### config.mk
export PLATFORM = asap7
export DESIGN_NAME = mac_array_sequencer
export DESIGN_NICKNAME = d
export VERILOG_FILES = /design/src/rtl/mac_array_sequencer.sv
export SDC_FILE = /design/constraint.sdc
export NUM_CORES = 1
export LEC_CHECK = 0
export BUFFER_PORTS_ARGS = -buffer_cell BUFx2_ASAP7_75t_R
export CORE_MARGIN = 1
export CORE_UTILIZATION = 44
export CORNER = TC
export CTS_CLUSTER_DIAMETER = 5
export CTS_CLUSTER_SIZE = 30
export DETAILED_ROUTE_END_ITERATION = 16
export GPL_ROUTABILITY_DRIVEN = 0
export PLACE_DENSITY = 0.71
export REMOVE_ABC_BUFFERS = 1
export SLEW_MARGIN = 20
export SYNTH_ARGS = -nofsm -noshare
export SYNTH_HDL_FRONTEND = slang
export SYNTH_SLANG_ARGS = --single-unit
### constraint.sdc
# times in ps, capacitances in fF
create_clock -name clk -period 290 [get_ports clk]
set_input_delay 14.5 -clock clk [delete_from_list [all_inputs] [get_ports clk]]
set_output_delay 14.5 -clock clk [all_outputs]
set_load 1 [all_outputs]
### src/rtl/mac_array_sequencer.sv
// mac_array_sequencer
//   Tile-level control for the MAC array and its kernel / feature / output
//   register banks. It drives only the control and enable pins; no data
//   passes through this block.
//
//   Tile flow: IDLE -> LOAD_K -> LOAD_F -> SWAP -> COMPUTE -> FLUSH ->
//              WRITEBACK -> DRAIN -> IDLE
//
// Ports
//   clk, arst_n_in            clock, asynchronous active-low reset
//   start                     begin a tile (sampled in IDLE only)
//   kernel_words              kernel rows to load (0 skips LOAD_K), latched
//   tap_count                 taps to accumulate (0 -> 1, clamped), latched
//   a_valid / a_ready         paired a_input/b_input stream handshake
//   kernel_we                 per-bank kernel SRAM write enables
//   kernel_write_addr         kernel SRAM write row
//   kernel_re/kernel_read_addr kernel SRAM read (data valid one cycle later)
//   next_feature_we           Next_Feature register write enables
//   feature_we                Feature <- Next_Feature
//   mux18_select              feature mux select (aligned with mac_valid)
//   mac_valid, mac_accumulate_internal  MAC lane controls
//   output_we                 output register capture
//   out_sel                   output register routed to the port
//   output_valid/output_ready output drain handshake
//   running                   tile in progress
//   done                      one-cycle tile-complete pulse
module mac_array_sequencer #(
    parameter int NB_MACS         = 16,   // must be even
    parameter int NB_FEATURE_REGS = 18,   // must be even and <= 32
    parameter int KERNEL_HEIGHT   = 128
) (
    input  logic                               clk,
    input  logic                               arst_n_in,
    input  logic                               start,
    input  logic [$clog2(KERNEL_HEIGHT+1)-1:0] kernel_words,
    input  logic [4:0]                         tap_count,
    input  logic                               a_valid,
    output logic                               a_ready,
    output logic [NB_MACS-1:0]                 kernel_we,
    output logic [$clog2(KERNEL_HEIGHT)-1:0]   kernel_write_addr,
    output logic [$clog2(KERNEL_HEIGHT)-1:0]   kernel_read_addr,
    output logic                               kernel_re,
    output logic [NB_FEATURE_REGS-1:0]         next_feature_we,
    output logic                               feature_we,
    output logic [4:0]                         mux18_select,
    output logic                               mac_valid,
    output logic                               mac_accumulate_internal,
    output logic                               output_we,
    output logic [$clog2(NB_MACS)-1:0]         out_sel,
    output logic                               output_valid,
    input  logic                               output_ready,
    output logic                               running,
    output logic                               done
);

    localparam int KW_W      = $clog2(KERNEL_HEIGHT + 1);
    localparam int KA_W      = $clog2(KERNEL_HEIGHT);
    localparam int OS_W      = $clog2(NB_MACS);
    localparam int PAIRS_K   = NB_MACS / 2;
    localparam int PAIRS_F   = NB_FEATURE_REGS / 2;
    localparam int PAIRS_MAX = (PAIRS_K > PAIRS_F) ? PAIRS_K : PAIRS_F;
    localparam int PC_W      = (PAIRS_MAX > 1) ? $clog2(PAIRS_MAX) : 1;

    typedef enum logic [2:0] {
        S_IDLE,
        S_LOAD_K,
        S_LOAD_F,
        S_SWAP,
        S_COMPUTE,
        S_FLUSH,
        S_WRITEBACK,
        S_DRAIN
    } state_t;

    // MAC-side controls, delayed one cycle behind the kernel read issue so
    // they line up with the SRAM read data.
    typedef struct packed {
        logic       valid;
        logic       acc;
        logic [4:0] sel;
    } mac_ctrl_t;

    state_t            state_q, state_d;
    logic [PC_W-1:0]   pair_q, pair_d;      // shared by LOAD_K and LOAD_F
    logic [KA_W-1:0]   row_q, row_d;
    logic [4:0]        tap_q, tap_d;
    logic [OS_W-1:0]   out_sel_q, out_sel_d;
    logic [KW_W-1:0]   kwords_q, kwords_d;
    logic [4:0]        taps_q, taps_d;      // clamped tap count, 1..NB_FEATURE_REGS
    logic              done_q, done_d;
    mac_ctrl_t         mac_q, mac_d;

    logic              k_hs;                // kernel-row handshake this cycle
    logic              f_hs;                // feature-pair handshake this cycle

    function automatic logic [4:0] clamp_taps(input logic [4:0] tc);
        if (tc == 5'd0)
            return 5'd1;
        if (int'(tc) > NB_FEATURE_REGS)
            return 5'(NB_FEATURE_REGS);
        return tc;
    endfunction

    // ------------------------------------------------------------------
    // Next-state and combinational controls
    // ------------------------------------------------------------------
    always_comb begin
        state_d      = state_q;
        pair_d       = pair_q;
        row_d        = row_q;
        tap_d        = tap_q;
        out_sel_d    = out_sel_q;
        kwords_d     = kwords_q;
        taps_d       = taps_q;
        done_d       = 1'b0;
        a_ready      = 1'b0;
        k_hs         = 1'b0;
        f_hs         = 1'b0;
        kernel_re    = 1'b0;
        feature_we   = 1'b0;
        output_we    = 1'b0;
        output_valid = 1'b0;

        case (state_q)
            S_IDLE: begin
                if (start) begin
                    kwords_d  = kernel_words;
                    taps_d    = clamp_taps(tap_count);
                    pair_d    = '0;
                    row_d     = '0;
                    tap_d     = '0;
                    out_sel_d = '0;
                    state_d   = (kernel_words != '0) ? S_LOAD_K : S_LOAD_F;
                end
            end

            S_LOAD_K: begin
                a_ready = 1'b1;
                if (a_valid) begin
                    k_hs = 1'b1;
                    if (pair_q == PC_W'(PAIRS_K - 1)) begin
                        pair_d = '0;
                        if (KW_W'(row_q) == kwords_q - KW_W'(1)) begin
                            row_d   = '0;
                            state_d = S_LOAD_F;
                        end else begin
                            row_d = row_q + KA_W'(1);
                        end
                    end else begin
                        pair_d = pair_q + PC_W'(1);
                    end
                end
            end

            S_LOAD_F: begin
                a_ready = 1'b1;
                if (a_valid) begin
                    f_hs = 1'b1;
                    if (pair_q == PC_W'(PAIRS_F - 1)) begin
                        pair_d  = '0;
                        state_d = S_SWAP;
                    end else begin
                        pair_d = pair_q + PC_W'(1);
                    end
                end
            end

            S_SWAP: begin
                feature_we = 1'b1;
                state_d    = S_COMPUTE;
            end

            S_COMPUTE: begin
                kernel_re = 1'b1;
                if (tap_q == taps_q - 5'd1) begin
                    tap_d   = '0;
                    state_d = S_FLUSH;
                end else begin
                    tap_d = tap_q + 5'd1;
                end
            end

            // Carries the last delayed mac_valid before results are captured.
            S_FLUSH: state_d = S_WRITEBACK;

            S_WRITEBACK: begin
                output_we = 1'b1;
                state_d   = S_DRAIN;
            end

            S_DRAIN: begin
                output_valid = 1'b1;
                if (output_ready) begin
                    if (out_sel_q == OS_W'(NB_MACS - 1)) begin
                        out_sel_d = '0;
                        done_d    = 1'b1;
                        state_d   = S_IDLE;
                    end else begin
                        out_sel_d = out_sel_q + OS_W'(1);
                    end
                end
            end

            default: state_d = S_IDLE;
        endcase
    end

    // MAC controls for the tap being issued now; registered below.
    always_comb begin
        mac_d = '0;
        if (kernel_re) begin
            mac_d.valid = 1'b1;
            mac_d.acc   = (tap_q != 5'd0);
            mac_d.sel   = tap_q;
        end
    end

    // ------------------------------------------------------------------
    // State registers
    // ------------------------------------------------------------------
    always_ff @(posedge clk or negedge arst_n_in) begin
        if (!arst_n_in) begin
            state_q   <= S_IDLE;
            pair_q    <= '0;
            row_q     <= '0;
            tap_q     <= '0;
            out_sel_q <= '0;
            kwords_q  <= '0;
            taps_q    <= '0;
            done_q    <= 1'b0;
            mac_q     <= '0;
        end else begin
            state_q   <= state_d;
            pair_q    <= pair_d;
            row_q     <= row_d;
            tap_q     <= tap_d;
            out_sel_q <= out_sel_d;
            kwords_q  <= kwords_d;
            taps_q    <= taps_d;
            done_q    <= done_d;
            mac_q     <= mac_d;
        end
    end

    // ------------------------------------------------------------------
    // Write-enable decode: each handshake writes one even/odd pair.
    // ------------------------------------------------------------------
    for (genvar gi = 0; gi < PAIRS_K; gi++) begin : g_kernel_we
        assign kernel_we[2*gi +: 2] = {2{k_hs && (pair_q == PC_W'(gi))}};
    end

    for (genvar gi = 0; gi < PAIRS_F; gi++) begin : g_feature_we
        assign next_feature_we[2*gi +: 2] = {2{f_hs && (pair_q == PC_W'(gi))}};
    end

    assign kernel_write_addr       = (state_q == S_LOAD_K) ? row_q : '0;
    assign kernel_read_addr        = kernel_re ? KA_W'(tap_q) : '0;
    assign mac_valid               = mac_q.valid;
    assign mac_accumulate_internal = mac_q.acc;
    assign mux18_select            = mac_q.sel;
    assign out_sel                 = out_sel_q;
    assign running                 = (state_q != S_IDLE);
    assign done                    = done_q;

endmodule

# --- Word level (Yosys, flattened, before mapping) ---
# Index checks and enable logic that the tools add are counted.
totals:
  regBits: 44
  out_inout_bits: 66
  word_cells: 132
op_classes:
  n_reduce_logical: 34
  n_lt_le_gt_ge: 1
  muxes: 53
  n_eq_ne: 27
  n_addsub: 6
op_table:
  columns: ["operator", "n"]
  rows:
  - ["$mux W7", 6]
  - ["$mux W5", 7]
  - ["$mux W4", 7]
  - ["$mux W3", 9]
  - ["$pmux W3 S8", 1]
  - ["$mux W1", 18]
  - ["$ne A2 B2 Y1 const B", 9]
  - ["$logic_and A1 B1 Y1", 17]
  - ["$eq A4 B3 Y1 const B", 4]
  - ["$pmux W7 S2", 1]
  - ["$eq A3 B3 Y1 const B", 4]
  - ["$pmux W4 S3", 1]
  - ["$pmux W5 S2", 1]
  - ["$reduce_and A9 Y1", 1]
  - ["$add A4 B1 Y4 const B", 2]
  - ["$eq A4 B2 Y1 const B", 2]
  - ["$eq A4 B4 Y1 const B", 2]
  - ["$eq A7 B8 Y1", 1]
  - ["$pmux W4 S2", 1]
  - ["$reduce_and A4 Y1", 2]
  - ["$reduce_bool A8 Y1", 1]
  - ["$sub A8 B1 Y8 const B", 1]
  - ["$add A7 B1 Y7 const B", 1]
  - ["$eq A3 B2 Y1 const B", 2]
  - ["other kinds (16)", 20]

# --- Depth between registers and ports, before layout ---
# Gate-level depths: netlist of run 1.
logic_depth:
  depth_word: 9
  ltp_mapped: 8
  depth_no_buf: 7

# --- Least setup slack after synthesis of run 1 ---
# No wires, ideal clock.
synth_timing:
  kind: "reg-to-reg"
  startpoint: "register pair_q[2]"
  endpoint: "register row_q[6]"
  path_slack_ps: -32.5
  arrival_ps: 304.0
  stages_incl_launch_ff: 9
  setup_ps: 18.5
  period_less_slack_ps: 322.5
  path_cell_list: "DFFASRHQNx1 > BUFx6f > OR3x1 > OR4x1 > AO21x2 > OR4x1 > NOR2x1 > XNOR2x1 > AND2x4"
synth_between:
  elab_chain_cells: 3
synth_lines:
  columns: ["element", "line_no", "text"]
  rows:
  - ["from (decl)", "84", "logic [PC_W-1:0] pair_q, pair_d;"]
  - ["from (signal assigned)", "234", "pair_q <= pair_d;"]
  - ["$eq A4 B3 Y1", "141", "if (pair_q == PC_W'(PAIRS_K - 1)) begin"]
  - ["$ne A2 B2 Y1 (no line)", null, null]
  - ["$reduce_and A4 Y1 (no line)", null, null]
  - ["to (signal assigned)", "235", "row_q <= row_d;"]
  - ["to (decl)", "85", "logic [KA_W-1:0] row_q, row_d;"]
# Every way passes these cells.
# A chain may end at the register's enable or synchronous reset.

# --- Worst setup path in the final report of run 1 ---
layout_timing:
  startpoint: "register state_q[1]"
  endpoint: "output port next_feature_we[8]"
layout_between:
  elab_chain_cells: 3
layout_lines:
  columns: ["element", "line_no", "text"]
  rows:
  - ["from (decl)", "83", "state_t state_q, state_d;"]
  - ["from (signal assigned)", "233", "state_q <= state_d;"]
  - ["$eq A3 B2 Y1", "124", "case (state_q)"]
  - ["$mux W1", "124", null]
  - ["$logic_and A1 B1 Y1", "253", "assign next_feature_we[2*gi +: 2] = {2{f_hs && (pair_q == PC_W'(gi))}};"]
  - ["to (decl)", "43", "output logic [NB_FEATURE_REGS-1:0] next_feature_we,"]
# Every way passes these cells.

==> results of run 1 <==
[cell usage in the layout, fill, tap and decap left out, drive strengths merged, types with 5 or more instances in the layout]
cell | synthesis | routed
AO21 | 25 | 25
XNOR2 | 12 | 12
OA211 | 5 | 5
AND2 | 30 | 30
INV | 48 | 49
OR2 | 9 | 9
BUF | 36 | 173
OA21 | 10 | 10
OR3 | 19 | 19
AND3 | 21 | 21
TIEHI | 1 | 44
DFFASRHQN | 44 | 44
AND4 | 11 | 11
XOR2 | 5 | 5
NAND2 | 17 | 17
NOR2 | 20 | 20
[flip-flops by register name (all words and copies together), names as in the netlist, 3 cells and up]
name,cells
mux18_select,5
state_q,3
taps_q,5
pair_q,4
tap_q,5
out_sel,4
row_q,7
kwords_q,8
[kinds of logic (layout without fill, tap and decap cells)]
logic type | count (synthesis) | count (layout)
adders and majority gates | 1 | 1
xor gates and xnor gates | 17 | 17
AOI/OAI and AO/OA | 59 | 59
other | 2 | 46
and+or+nand+nor | 139 | 139
DFF | 44 | 44
buffers and inverters | 84 | 222
[routing by layer]
layer | share of wire (%) | wire, µm
M2 | 33 | 335
M3 | 50 | 505
M4 | 12 | 125
M5 | 3.6 | 36
M6 | 0 | 0
M7 | 0 | 0
[worst min-delay path: cells and delay by family]
kind / cells / cell delay [ps]
AOI/OAI and AO/OA: 1 / 7
and+or+nand+nor: 1 / 15
buffers and inverters: 3 / 42
[repair_timing]
action,CTS,global route
hold buffers,19,1
hold endpoints to repair,58,1
setup endpoints to repair,40,60
setup buffers,7,6
gates resized for setup,27,15
pin swaps,22,8
[power breakdown]
group,switching (mW),internal [mW]
Clock,0.0586,0.0368
Combinational,0.349,0.445
Sequential,0.0553,0.245
[final cells by class]
class                   instances  area (µm²)
clock buffers                   7       0.642
clock inverters                 1      0.0729
fillers                       516        35.7
inverters                      48        2.16
multi-input cells             216        22.9
flip-flops and latches         44        16.7
well taps                      72        2.10
tie cells                      46        2.01
repair buffers                166        14.3
[worst min path at each step]
stage / from / to / cells past startpoint
floorplan: arst_n_in / done$_DFF_PN0_ / 0
global placement: kernel_words[3] / kwords_q[3]$_DFFE_PN0P_ / 2
detailed placement: kernel_words[4] / kwords_q[4]$_DFFE_PN0P_ / 2
CTS: tap_count[3] / taps_q[3]$_DFFE_PN0P_ / 5
global route: kernel_words[0] / kwords_q[0]$_DFFE_PN0P_ / 4
finish: tap_count[2] / taps_q[2]$_DFFE_PN0P_ / 5
==> metrics.log, run 1 <==
[metrics] post-synthesis adder-cell area fraction: 0.299%
[metrics] share of async-settable or async-resettable flops after synthesis: 100%
[metrics] Clock Latency Late Sink: 56 ps
[metrics] Leakage: 53.9 nW
[metrics] Critical Path Fanout Max: 7
[metrics] number of hold violations in the final report: 0
[metrics] number of gates on the worst path with buffers counted: 8
[metrics] xor and xnor area share after synthesis: 6.25%
[metrics] data required time at the worst endpoint: 276 ps
[metrics] count of mapped cells out of synthesis: 346
[metrics] Crit Reg-Reg Endpoint: row_q[6]$_DFFE_PN0P_
[metrics] most used flip-flop cell after synthesis: DFFASRHQNx1_ASAP7_75t_R
[metrics] setup slack, reg-to-reg: -21 ps
[metrics] final standard cell utilization of the core: 63.0%
[metrics] launching element of the worst setup path: state_q[1]$_DFFE_PN0P_
[metrics] Worst Skew: 5.89 ps
[metrics] Slew Limit Fails: 0
[metrics] global routing's busiest layer: M3
[metrics] violated checks: setup timing
[metrics] number of I/O port buffers: 81
[metrics] Crit Path Class: register to output port
[metrics] fin cells: 600
[metrics] Synth Register Bits: 44
[metrics] detailed-route DRC error count: 0
[metrics] global-route wire length before repair: 1620 µm
[metrics] worst flop-to-flop path startpoint: state_q[0]$_DFFE_PN0P_
[metrics] CP max stage delay: 68 ps
[metrics] synthesis-to-layout area growth: 38.7%
[metrics] vias in the first global route: 3649
[metrics] crit path capture type: output port
[metrics] achievable clock frequency: 3220 MHz
[metrics] number of buffers added by the clock tree synthesis step: 5
[metrics] fraction of final layout cells sized beyond drive strength 1: 49.2%
[metrics] Bufs and invs on worst path: 5
[metrics] DR vias/cell: 6.20
[metrics] PnR worst setup slack: -20.8 ps
[metrics] height of the chip: 12.0 µm
[metrics] count of TritonRoute iterations in the first routing pass: 2
[metrics] fin nets: 545
[metrics] worst setup path endpoint: next_feature_we[8]
[metrics] maximum number of pins on one net before global-route repair: 45
[metrics] Post-synth top cells: INVx1_ASAP7_75t_R, DFFASRHQNx1_ASAP7_75t_R, BUFx2_ASAP7_75t_R
[metrics] global routing usage on M3: 17.5%
[metrics] cell types with the largest area share after synthesis: DFFASRHQNx1_ASAP7_75t_R, AND2x2_ASAP7_75t_R, BUFx2_ASAP7_75t_R, AO21x1_ASAP7_75t_R, INVx1_ASAP7_75t_R
[metrics] All-Layer GR Usage: 8.36%
[metrics] Max-Cap Viols: 0
[metrics] measured slew at the worst slew-check pin: 201 ps
[metrics] Worst path top cell family by delay: buffers and inverters
[metrics] worst hold-check path type: input port to register
[metrics] M4 GRT Util: 3.80%
[metrics] dominant cell type by count on the critical path: BUFx6f_ASAP7_75t_R
[metrics] post-synthesis instance area: 43.9 µm²
[metrics] Routed WL: 1000 µm
[metrics] average wire length per cell after detail routing: 1.67 µm
[metrics] number of rows in the core area: 36
[metrics] Post-DP Area: 55.9 µm²
[metrics] initial cell density of the core: 45.4%
[metrics] count of final setup violators: 42
[metrics] final critical path time including I/O delays and setup: 311 ps
[metrics] FF-to-FF path depth: 8
[metrics] clk buf depth: 2
[metrics] final worst-path cycle share: 107%
[metrics] detailed router's first-iteration violation count: 53
[metrics] GRT M2 Usage: 17.0%
[metrics] diode count: 0
[metrics] Die W: 12.0 µm
[metrics] simple-gate share of the synthesized area: 29.1%
[metrics] Seq/Total Area, Yosys: 38.0%
[metrics] via count: 3718
[metrics] Num Clock Sinks: 44
[metrics] Power, Total: 1.19 mW
[metrics] setup TNS after final layout: -555 ps
[metrics] design area: 60.9 µm²
[metrics] critical path startpoint category: register
[metrics] critical path cell sequence: BUFx6f -> INVx3 -> AND2x4 -> BUFx6f -> AND3x4 -> BUFx6f -> AND4x1 -> BUFx3
[metrics] half-perimeter wire length of the detailed placement result: 765 µm
[metrics] post-synthesis compound-gate area fraction: 15.0%
[metrics] count of unique library cells instantiated by Yosys: 38
[metrics] # H-tree levels: 2
[metrics] area of the core: 96.6 µm²
[metrics] Rel. slew slack: 37.2%
[metrics] signal arrival time at the worst endpoint: 296 ps
[metrics] synthesized area divided by synthesized cell count: 0.127 µm²
[metrics] combinational family with the most area after synthesis: simple AND/OR/NAND/NOR gates
[metrics] fraction of post-synthesis cell area in the top cell type by area: 38.0%
[metrics] clock root buffer master: BUFx2_ASAP7_75t_R
[metrics] biggest area consumer among synthesized cells: DFFASRHQNx1_ASAP7_75t_R
[metrics] Die Footprint: 144 µm²
[metrics] CTS tree: done
[metrics] post-placement setup slack: -21.9 ps
[metrics] clock slew at the register clock pins of the worst setup and hold paths: 40 ps
[metrics] boundary pin count: 84
[metrics] Cells after DPL: 560
[metrics] power per unit of standard cell area: 19500 nW/µm²
[metrics] worst hold margin: 2.47 ps
[metrics] Yosys warning count: 1
[metrics] run status: finished with violations
[metrics] antenna-violating nets left: 0
[metrics] setup repair after global routing missed its margin: true
[metrics] Remaining Overflow, GRT: 0
[metrics] worst-path cell with the longest stage delay: DFFASRHQNx1_ASAP7_75t_R
[metrics] most instantiated library cell after synthesis: INVx1_ASAP7_75t_R
[metrics] maximum vdd drop: 5.90 mV
Note: power is estimated with default switching activity, not from simulation.
==> run 2, diff against run 1 <==
--- a/config.mk
+++ b/config.mk
@@ -5,7 +5,7 @@
 export SDC_FILE = /design/constraint.sdc
 export NUM_CORES = 1
 export LEC_CHECK = 0
-export BUFFER_PORTS_ARGS = -buffer_cell BUFx2_ASAP7_75t_R
+export BUFFER_PORTS_ARGS = -buffer_cell BUFx3_ASAP7_75t_R
 export CORE_MARGIN = 1
 export CORE_UTILIZATION = 44
 export CORNER = TC
==> run 2 against run 1 <==
The flow still finishes with violations (setup timing); worst setup slack improved by 3.6 ps; fmax rose by 1.2%; sequential power barely moved; combinational power rose by 8.7%; cell count rose by 2.8%; final area rose by 5.5%; utilization rose by 3.5 points; first-iteration DRC count rose by 17%; global-route usage rose by 0.35 points; clock skew fell by 0.11 ps; sequential share of layout area fell by 1.4 points.
==> metrics.log, run 2 (synthesis results as in run 1) <==
[metrics] design area: 64.2 µm²
[metrics] M4 GRT Util: 3.83%
[metrics] Worst Skew: 5.78 ps
[metrics] measured slew at the worst slew-check pin: 204 ps
[metrics] worst hold-check path type: input port to register
[metrics] global-route wire length before repair: 1690 µm
[metrics] signal arrival time at the worst endpoint: 347 ps
[metrics] Post-DP Area: 56.8 µm²
[metrics] Max-Cap Viols: 0
[metrics] critical path cell sequence: AND5x2 -> AO21x1 -> BUFx3 -> NAND2x1 -> AO21x1 -> OA31x2 -> OR2x2 -> BUFx6f -> AND3x1
[metrics] fin nets: 562
[metrics] Critical Path Fanout Max: 4
[metrics] data required time at the worst endpoint: 330 ps
[metrics] fraction of final layout cells sized beyond drive strength 1: 51.7%
[metrics] Num Clock Sinks: 44
[metrics] height of the chip: 12.0 µm
[metrics] Biggest register: kwords_q
[metrics] number of buffers added by the clock tree synthesis step: 5
[metrics] Remaining Overflow, GRT: 0
[metrics] Power, Total: 1.26 mW
[metrics] Top Registers: kwords_q x8, row_q x7
[metrics] diode count: 0
[metrics] power per unit of standard cell area: 19700 nW/µm²
[metrics] boundary pin count: 84
[metrics] worst-path cell with the longest stage delay: DFFASRHQNx1_ASAP7_75t_R
[metrics] via count: 3848
[metrics] Detail Route M3 WL: 529 µm
[metrics] run status: finished with violations
[metrics] average wire length per cell after detail routing: 1.71 µm
[metrics] Routed WL: 1050 µm
[metrics] global routing usage on M3: 18.3%
[metrics] detailed-route DRC error count: 0
[metrics] maximum number of pins on one net before global-route repair: 45
[metrics] final worst-path cycle share: 106%
[metrics] CP max stage delay: 75 ps
[metrics] clock slew at the register clock pins of the worst setup and hold paths: 42 ps
[metrics] dominant cell type by count on the critical path: AO21x1_ASAP7_75t_R
[metrics] global routing's busiest layer: M3
[metrics] antenna-violating nets left: 0
[metrics] number of rows in the core area: 36
[metrics] Die Footprint: 144 µm²
[metrics] clk buf depth: 2
[metrics] Leakage: 60.9 nW
[metrics] Detail Route M4 WL: 121 µm
[metrics] half-perimeter wire length of the detailed placement result: 772 µm
[metrics] All-Layer GR Usage: 8.71%
[metrics] count of TritonRoute iterations in the first routing pass: 3
[metrics] Die W: 12.0 µm
[metrics] commonest non-fill, non-tap cells in the layout: BUFx3_ASAP7_75t_R, DFFASRHQNx1_ASAP7_75t_R, TIEHIx1_ASAP7_75t_R
[metrics] achievable clock frequency: 3250 MHz
[metrics] setup repair after global routing missed its margin: true
[metrics] Clock Latency Late Sink: 57 ps
[metrics] post-placement setup slack: -21.8 ps
[metrics] count of final setup violators: 28
[metrics] synthesis-to-layout area growth: 46.3%
[metrics] Crit Path Class: register to register
[metrics] Slew Limit Fails: 0
[metrics] GRT M2 Usage: 18.2%
[metrics] vias in the first global route: 3709
[metrics] violated checks: setup timing
[metrics] area of the core: 96.6 µm²
[metrics] M2 layer wirelength in the final routing: 372 µm
[metrics] fill count: 501
[metrics] CTS tree: done
[metrics] leading cell type in the layout, fill and taps excluded: BUFx3_ASAP7_75t_R
[metrics] number of I/O port buffers: 81
[metrics] maximum vdd drop: 6.27 mV
[metrics] final critical path time including I/O delays and setup: 307 ps
[metrics] # H-tree levels: 2
[metrics] PnR worst setup slack: -17.3 ps
[metrics] Rel. slew slack: 36.1%
[metrics] critical path startpoint category: register
[metrics] crit path capture type: register
[metrics] initial cell density of the core: 45.4%
[metrics] DR vias/cell: 6.24
[metrics] clock root buffer master: BUFx2_ASAP7_75t_R
[metrics] number of hold violations in the final report: 0
[metrics] detailed router's first-iteration violation count: 62
[metrics] number of flip-flops under the largest register name: 8
run 2: metal layers:
layer	vias up	part of all wire, %
M7	-	0
M6	0	0
M3	267	50
M4	41	12
M1	1480	-
M2	2060	35
M5	0	2.8
run 2: final timing paths:
check	from	endpoint	slack [ps]	cells after the start
min in group asynchronous	arst_n_in	out_sel[0]$_DFFE_PN0P_	16	3
setup / recovery	kwords_q[3]$_DFFE_PN0P_	row_q[4]$_DFFE_PN0P_	-17	9
setup reg to reg	kwords_q[3]$_DFFE_PN0P_	row_q[4]$_DFFE_PN0P_	-17	9
hold reg to reg	out_sel[2]$_DFFE_PN0P_	out_sel[2]$_DFFE_PN0P_	73	2
hold / removal	kernel_words[3]	kwords_q[3]$_DFFE_PN0P_	4	4
max in group asynchronous	arst_n_in	tap_q[1]$_DFFE_PN0P_	227	3
run 2: power by group:
group / internal, mW / switching (mW)
clock: 0.0368 / 0.0605
combinational: 0.495 / 0.369
sequential: 0.245 / 0.0580
run 2: layout make-up:
type                       count  area (µm²)  share of cell area, %
clock buffer                   7       0.642                  0.999
clock inverter                 1      0.0729                  0.114
inverter                      48        2.19                   3.41
multi-input combinational    217        23.9                   37.1
sequential                    44        16.7                   26.0
tap                           72        2.10                   3.27
tie                           46        2.01                   3.13
timing repair buffer         182        16.7                   26.0
run 2: repair_timing:
| item | 4_1_cts | 5_1_grt |
|---|---|---|
| endpoints found under the hold margin | 60 | 1 |
| gates resized for setup | 22 | 27 |
| setup endpoints to repair | 42 | 52 |
| pin swaps | 32 | 12 |
| gates cloned | 1 | 1 |
| hold buffers | 28 | 1 |
| setup buffers | 10 | 11 |
run 2: worst max-delay path, delay by kind of cell, from the launching register on:
kind	cells	cell delay [ps]
AND/OR/NAND/NOR	4	98
AO/OA/AOI/OAI	3	78
flip-flops	1	75
buffers and inverters	2	38
run 2: through the flow:
step	hold WS (ps)	utilization, %	setup TNS [ps]	std cells
finish	4.39	66.5	-279	617
global route	2.96	66.5	-555	617
CTS	0.289	64.2	-234	605
detailed placement	39.0	58.8	-87.9	558
global placement	39.1	58.8	-55.2	558
floorplan	-6.66	-	-196	354
==> run 3, diff against run 2 <==
--- a/config.mk
+++ b/config.mk
@@ -7,13 +7,12 @@
 export LEC_CHECK = 0
 export BUFFER_PORTS_ARGS = -buffer_cell BUFx3_ASAP7_75t_R
 export CORE_MARGIN = 1
-export CORE_UTILIZATION = 44
+export CORE_UTILIZATION = 35
 export CORNER = TC
 export CTS_CLUSTER_DIAMETER = 5
 export CTS_CLUSTER_SIZE = 30
 export DETAILED_ROUTE_END_ITERATION = 16
 export GPL_ROUTABILITY_DRIVEN = 0
-export PLACE_DENSITY = 0.71
 export REMOVE_ABC_BUFFERS = 1
 export SLEW_MARGIN = 20
 export SYNTH_ARGS = -nofsm -noshare
==> run 3 against run 2 <==
Worst hold slack worse by 3.1 ps; global-route usage down 1.4 points; clock skew down 2.2 ps; utilization down 16 points; largest cell class unchanged; flip-flop and latch count unchanged; largest power group unchanged; clock power down 3.6%; combinational power down 5.8%; the flow still finishes with violations (setup timing).
==> metrics.log, run 3 (synthesis results as in run 1) <==
[metrics] Remaining Overflow, GRT: 0
[metrics] commonest non-fill, non-tap cells in the layout: BUFx3_ASAP7_75t_R, INVx1_ASAP7_75t_R, DFFASRHQNx1_ASAP7_75t_R, TIEHIx1_ASAP7_75t_R, AND2x2_ASAP7_75t_R
[metrics] Die Footprint: 174 µm²
[metrics] antenna-violating nets left: 0
[metrics] Crit Path Class: register to register
[metrics] Worst Skew: 3.55 ps
[metrics] half-perimeter wire length of the detailed placement result: 800 µm
[metrics] average wire length per cell after detail routing: 1.72 µm
[metrics] post-placement setup slack: -17.2 ps
[metrics] clock slew at the register clock pins of the worst setup and hold paths: 25 ps
[metrics] PnR worst setup slack: -11.8 ps
[metrics] Num Clock Sinks: 44
[metrics] footprint of the multi-input gates: 23.5 µm²
[metrics] FF-to-FF path depth: 8
[metrics] count of TritonRoute iterations in the first routing pass: 2
[metrics] Max-Cap Viols: 0
[metrics] setup repair after global routing missed its margin: true
[metrics] measured slew at the worst slew-check pin: 193 ps
[metrics] height of the chip: 13.2 µm
[metrics] Leakage: 56.4 nW
[metrics] final critical path time including I/O delays and setup: 302 ps
[metrics] All-Layer GR Usage: 7.28%
[metrics] worst setup path endpoint: row_q[2]$_DFFE_PN0P_
[metrics] worst hold-check path type: input port to register
[metrics] detailed-route DRC error count: 0
[metrics] setup slack, reg-to-reg: -12 ps
[metrics] DR vias/cell: 6.05
[metrics] Switching Share: 38.8%
[metrics] initial cell density of the core: 35.6%
[metrics] signal arrival time at the worst endpoint: 356 ps
[metrics] count of final setup violators: 6
[metrics] maximum vdd drop: 7.74 mV
[metrics] Rel. slew slack: 39.8%
[metrics] number of rows in the core area: 41
[metrics] final worst-path cycle share: 104%
[metrics] Biggest register: kwords_q
[metrics] Critical Path Fanout Max: 5
[metrics] share of power burned in registers: 25.0%
[metrics] switching power: 470 µW
[metrics] run status: finished with violations
[metrics] maximum number of pins on one net before global-route repair: 45
[metrics] area used by sequential logic in the layout: 16.7 µm²
[metrics] clk buf depth: 2
[metrics] Routed WL: 1060 µm
[metrics] crit path capture type: register
[metrics] area of the core: 123 µm²
[metrics] CTS tree: done
[metrics] global-route wire length before repair: 1680 µm
[metrics] # H-tree levels: 2
[metrics] Clock Latency Late Sink: 57 ps
[metrics] combinational share of power: 67.2%
[metrics] clock root buffer master: BUFx4_ASAP7_75t_R
[metrics] number of buffers added by the clock tree synthesis step: 5
[metrics] diode count: 0
[metrics] Top Registers: kwords_q x8, row_q x7
[metrics] synthesis-to-layout area growth: 42.2%
[metrics] boundary pin count: 84
[metrics] launching element of the worst setup path: kwords_q[2]$_DFFE_PN0P_
[metrics] critical path startpoint category: register
[metrics] data required time at the worst endpoint: 344 ps
[metrics] Die W: 13.2 µm
[metrics] number of I/O port buffers: 81
[metrics] Power, Total: 1.21 mW
[metrics] leading cell type in the layout, fill and taps excluded: BUFx3_ASAP7_75t_R
[metrics] achievable clock frequency: 3310 MHz
[metrics] worst hold margin: 1.27 ps
[metrics] part of the total power dissipated in the clock network: 7.8%
[metrics] Crit Reg-Reg Endpoint: row_q[2]$_DFFE_PN0P_
[metrics] power per unit of standard cell area: 19400 nW/µm²
[metrics] fill count: 682
[metrics] Slew Limit Fails: 0
[metrics] vias in the first global route: 3510
[metrics] violated checks: setup timing
[metrics] via count: 3715
[metrics] internal cell power: 739 µW
[metrics] number of flip-flops under the largest register name: 8
[metrics] detailed router's first-iteration violation count: 62
[metrics] fraction of final layout cells sized beyond drive strength 1: 50.0%
[metrics] worst flop-to-flop path startpoint: kwords_q[2]$_DFFE_PN0P_
[metrics] fin nets: 550
[metrics] number of hold violations in the final report: 0
-- run 3: changes by cell type in the layout (fill, tap and decap cells not counted), moves of 4 or more --
cell and change:
INVx1_ASAP7_75t_R +4, BUFx3_ASAP7_75t_R +4, BUFx6f_ASAP7_75t_R -9, BUFx2_ASAP7_75t_R -12
BUFx4_ASAP7_75t_R +5, AND2x2_ASAP7_75t_R +8, INVx2_ASAP7_75t_R -4, AND2x4_ASAP7_75t_R -8
-- run 3: critical path: stages (launching register included) --
cell and delay, ps:
DFFASRHQNx1_ASAP7_75t_R 73, BUFx3_ASAP7_75t_R 28, AND3x4_ASAP7_75t_R 25, NAND2x2_ASAP7_75t_R 12
XNOR2x2_ASAP7_75t_R 34, OR3x1_ASAP7_75t_R 28, OA31x2_ASAP7_75t_R 28, OR2x2_ASAP7_75t_R 31
OA211x2_ASAP7_75t_R 38
-- run 3: worst min path at each step --
stage / startpoint / end / slack, ps / cells after the start
global route: tap_count[2] / taps_q[2]$_DFFE_PN0P_ / 0.9 / 5
global placement: kernel_words[5] / kwords_q[5]$_DFFE_PN0P_ / 39 / 2
CTS: tap_count[2] / taps_q[2]$_DFFE_PN0P_ / 0.8 / 5
detailed placement: kernel_words[5] / kwords_q[5]$_DFFE_PN0P_ / 40 / 2
finish: tap_count[2] / taps_q[2]$_DFFE_PN0P_ / 1 / 5
floorplan: arst_n_in / done$_DFF_PN0_ / -7 / 0
-- run 3: metrics by stage --
stage	util [%]	TNS, ps	area, µm²	cells
2_1_floorplan	-	-196	43.0	354
3_3_place_gp	45.8	-35.9	56.4	560
3_5_place_dp	45.8	-56.5	56.4	560
4_1_cts	49.0	-18.7	60.3	597
5_1_grt	50.7	-133	62.4	614
6_report	50.7	-18.4	62.4	614
-- run 3: layout make-up --
type                       count  area share, %
timing repair buffer         170           24.1
sequential                    44           26.7
inverter                      48           3.41
multi-input combinational    217           37.7
tie                           46           3.22
tap                           82           3.83
clock inverter                 2          0.234
clock buffer                   5          0.818
-- run 3: power by group through the flow --
| stage | Clock (mW) | Sequential [mW] | Combinational (mW) |
|---|---|---|---|
| floorplan | 0 | 0.346 | 0.438 |
| global placement | 0 | 0.306 | 0.692 |
| detailed placement | 0 | 0.306 | 0.697 |
| CTS | 0.0961 | 0.304 | 0.744 |
| global route | 0.100 | 0.307 | 0.849 |
| finish | 0.0938 | 0.302 | 0.813 |
-- run 3: per-layer routing --
layer	up-vias	track usage, %	wire [µm]
M7	-	0	0
M6	0	0	0
M1	1454	-	-
M4	35	2.98	102
M3	212	15.5	535
M5	0	1.24	21
M2	2014	15.6	398
-- run 3: timing repair --
item	CTS	global route
endpoints found under the hold margin	58	0
setup buffers	5	17
resized for setup	14	12
pin swaps	21	17
hold buffers	24	0
gates cloned	1	1
setup endpoints to repair	47	33
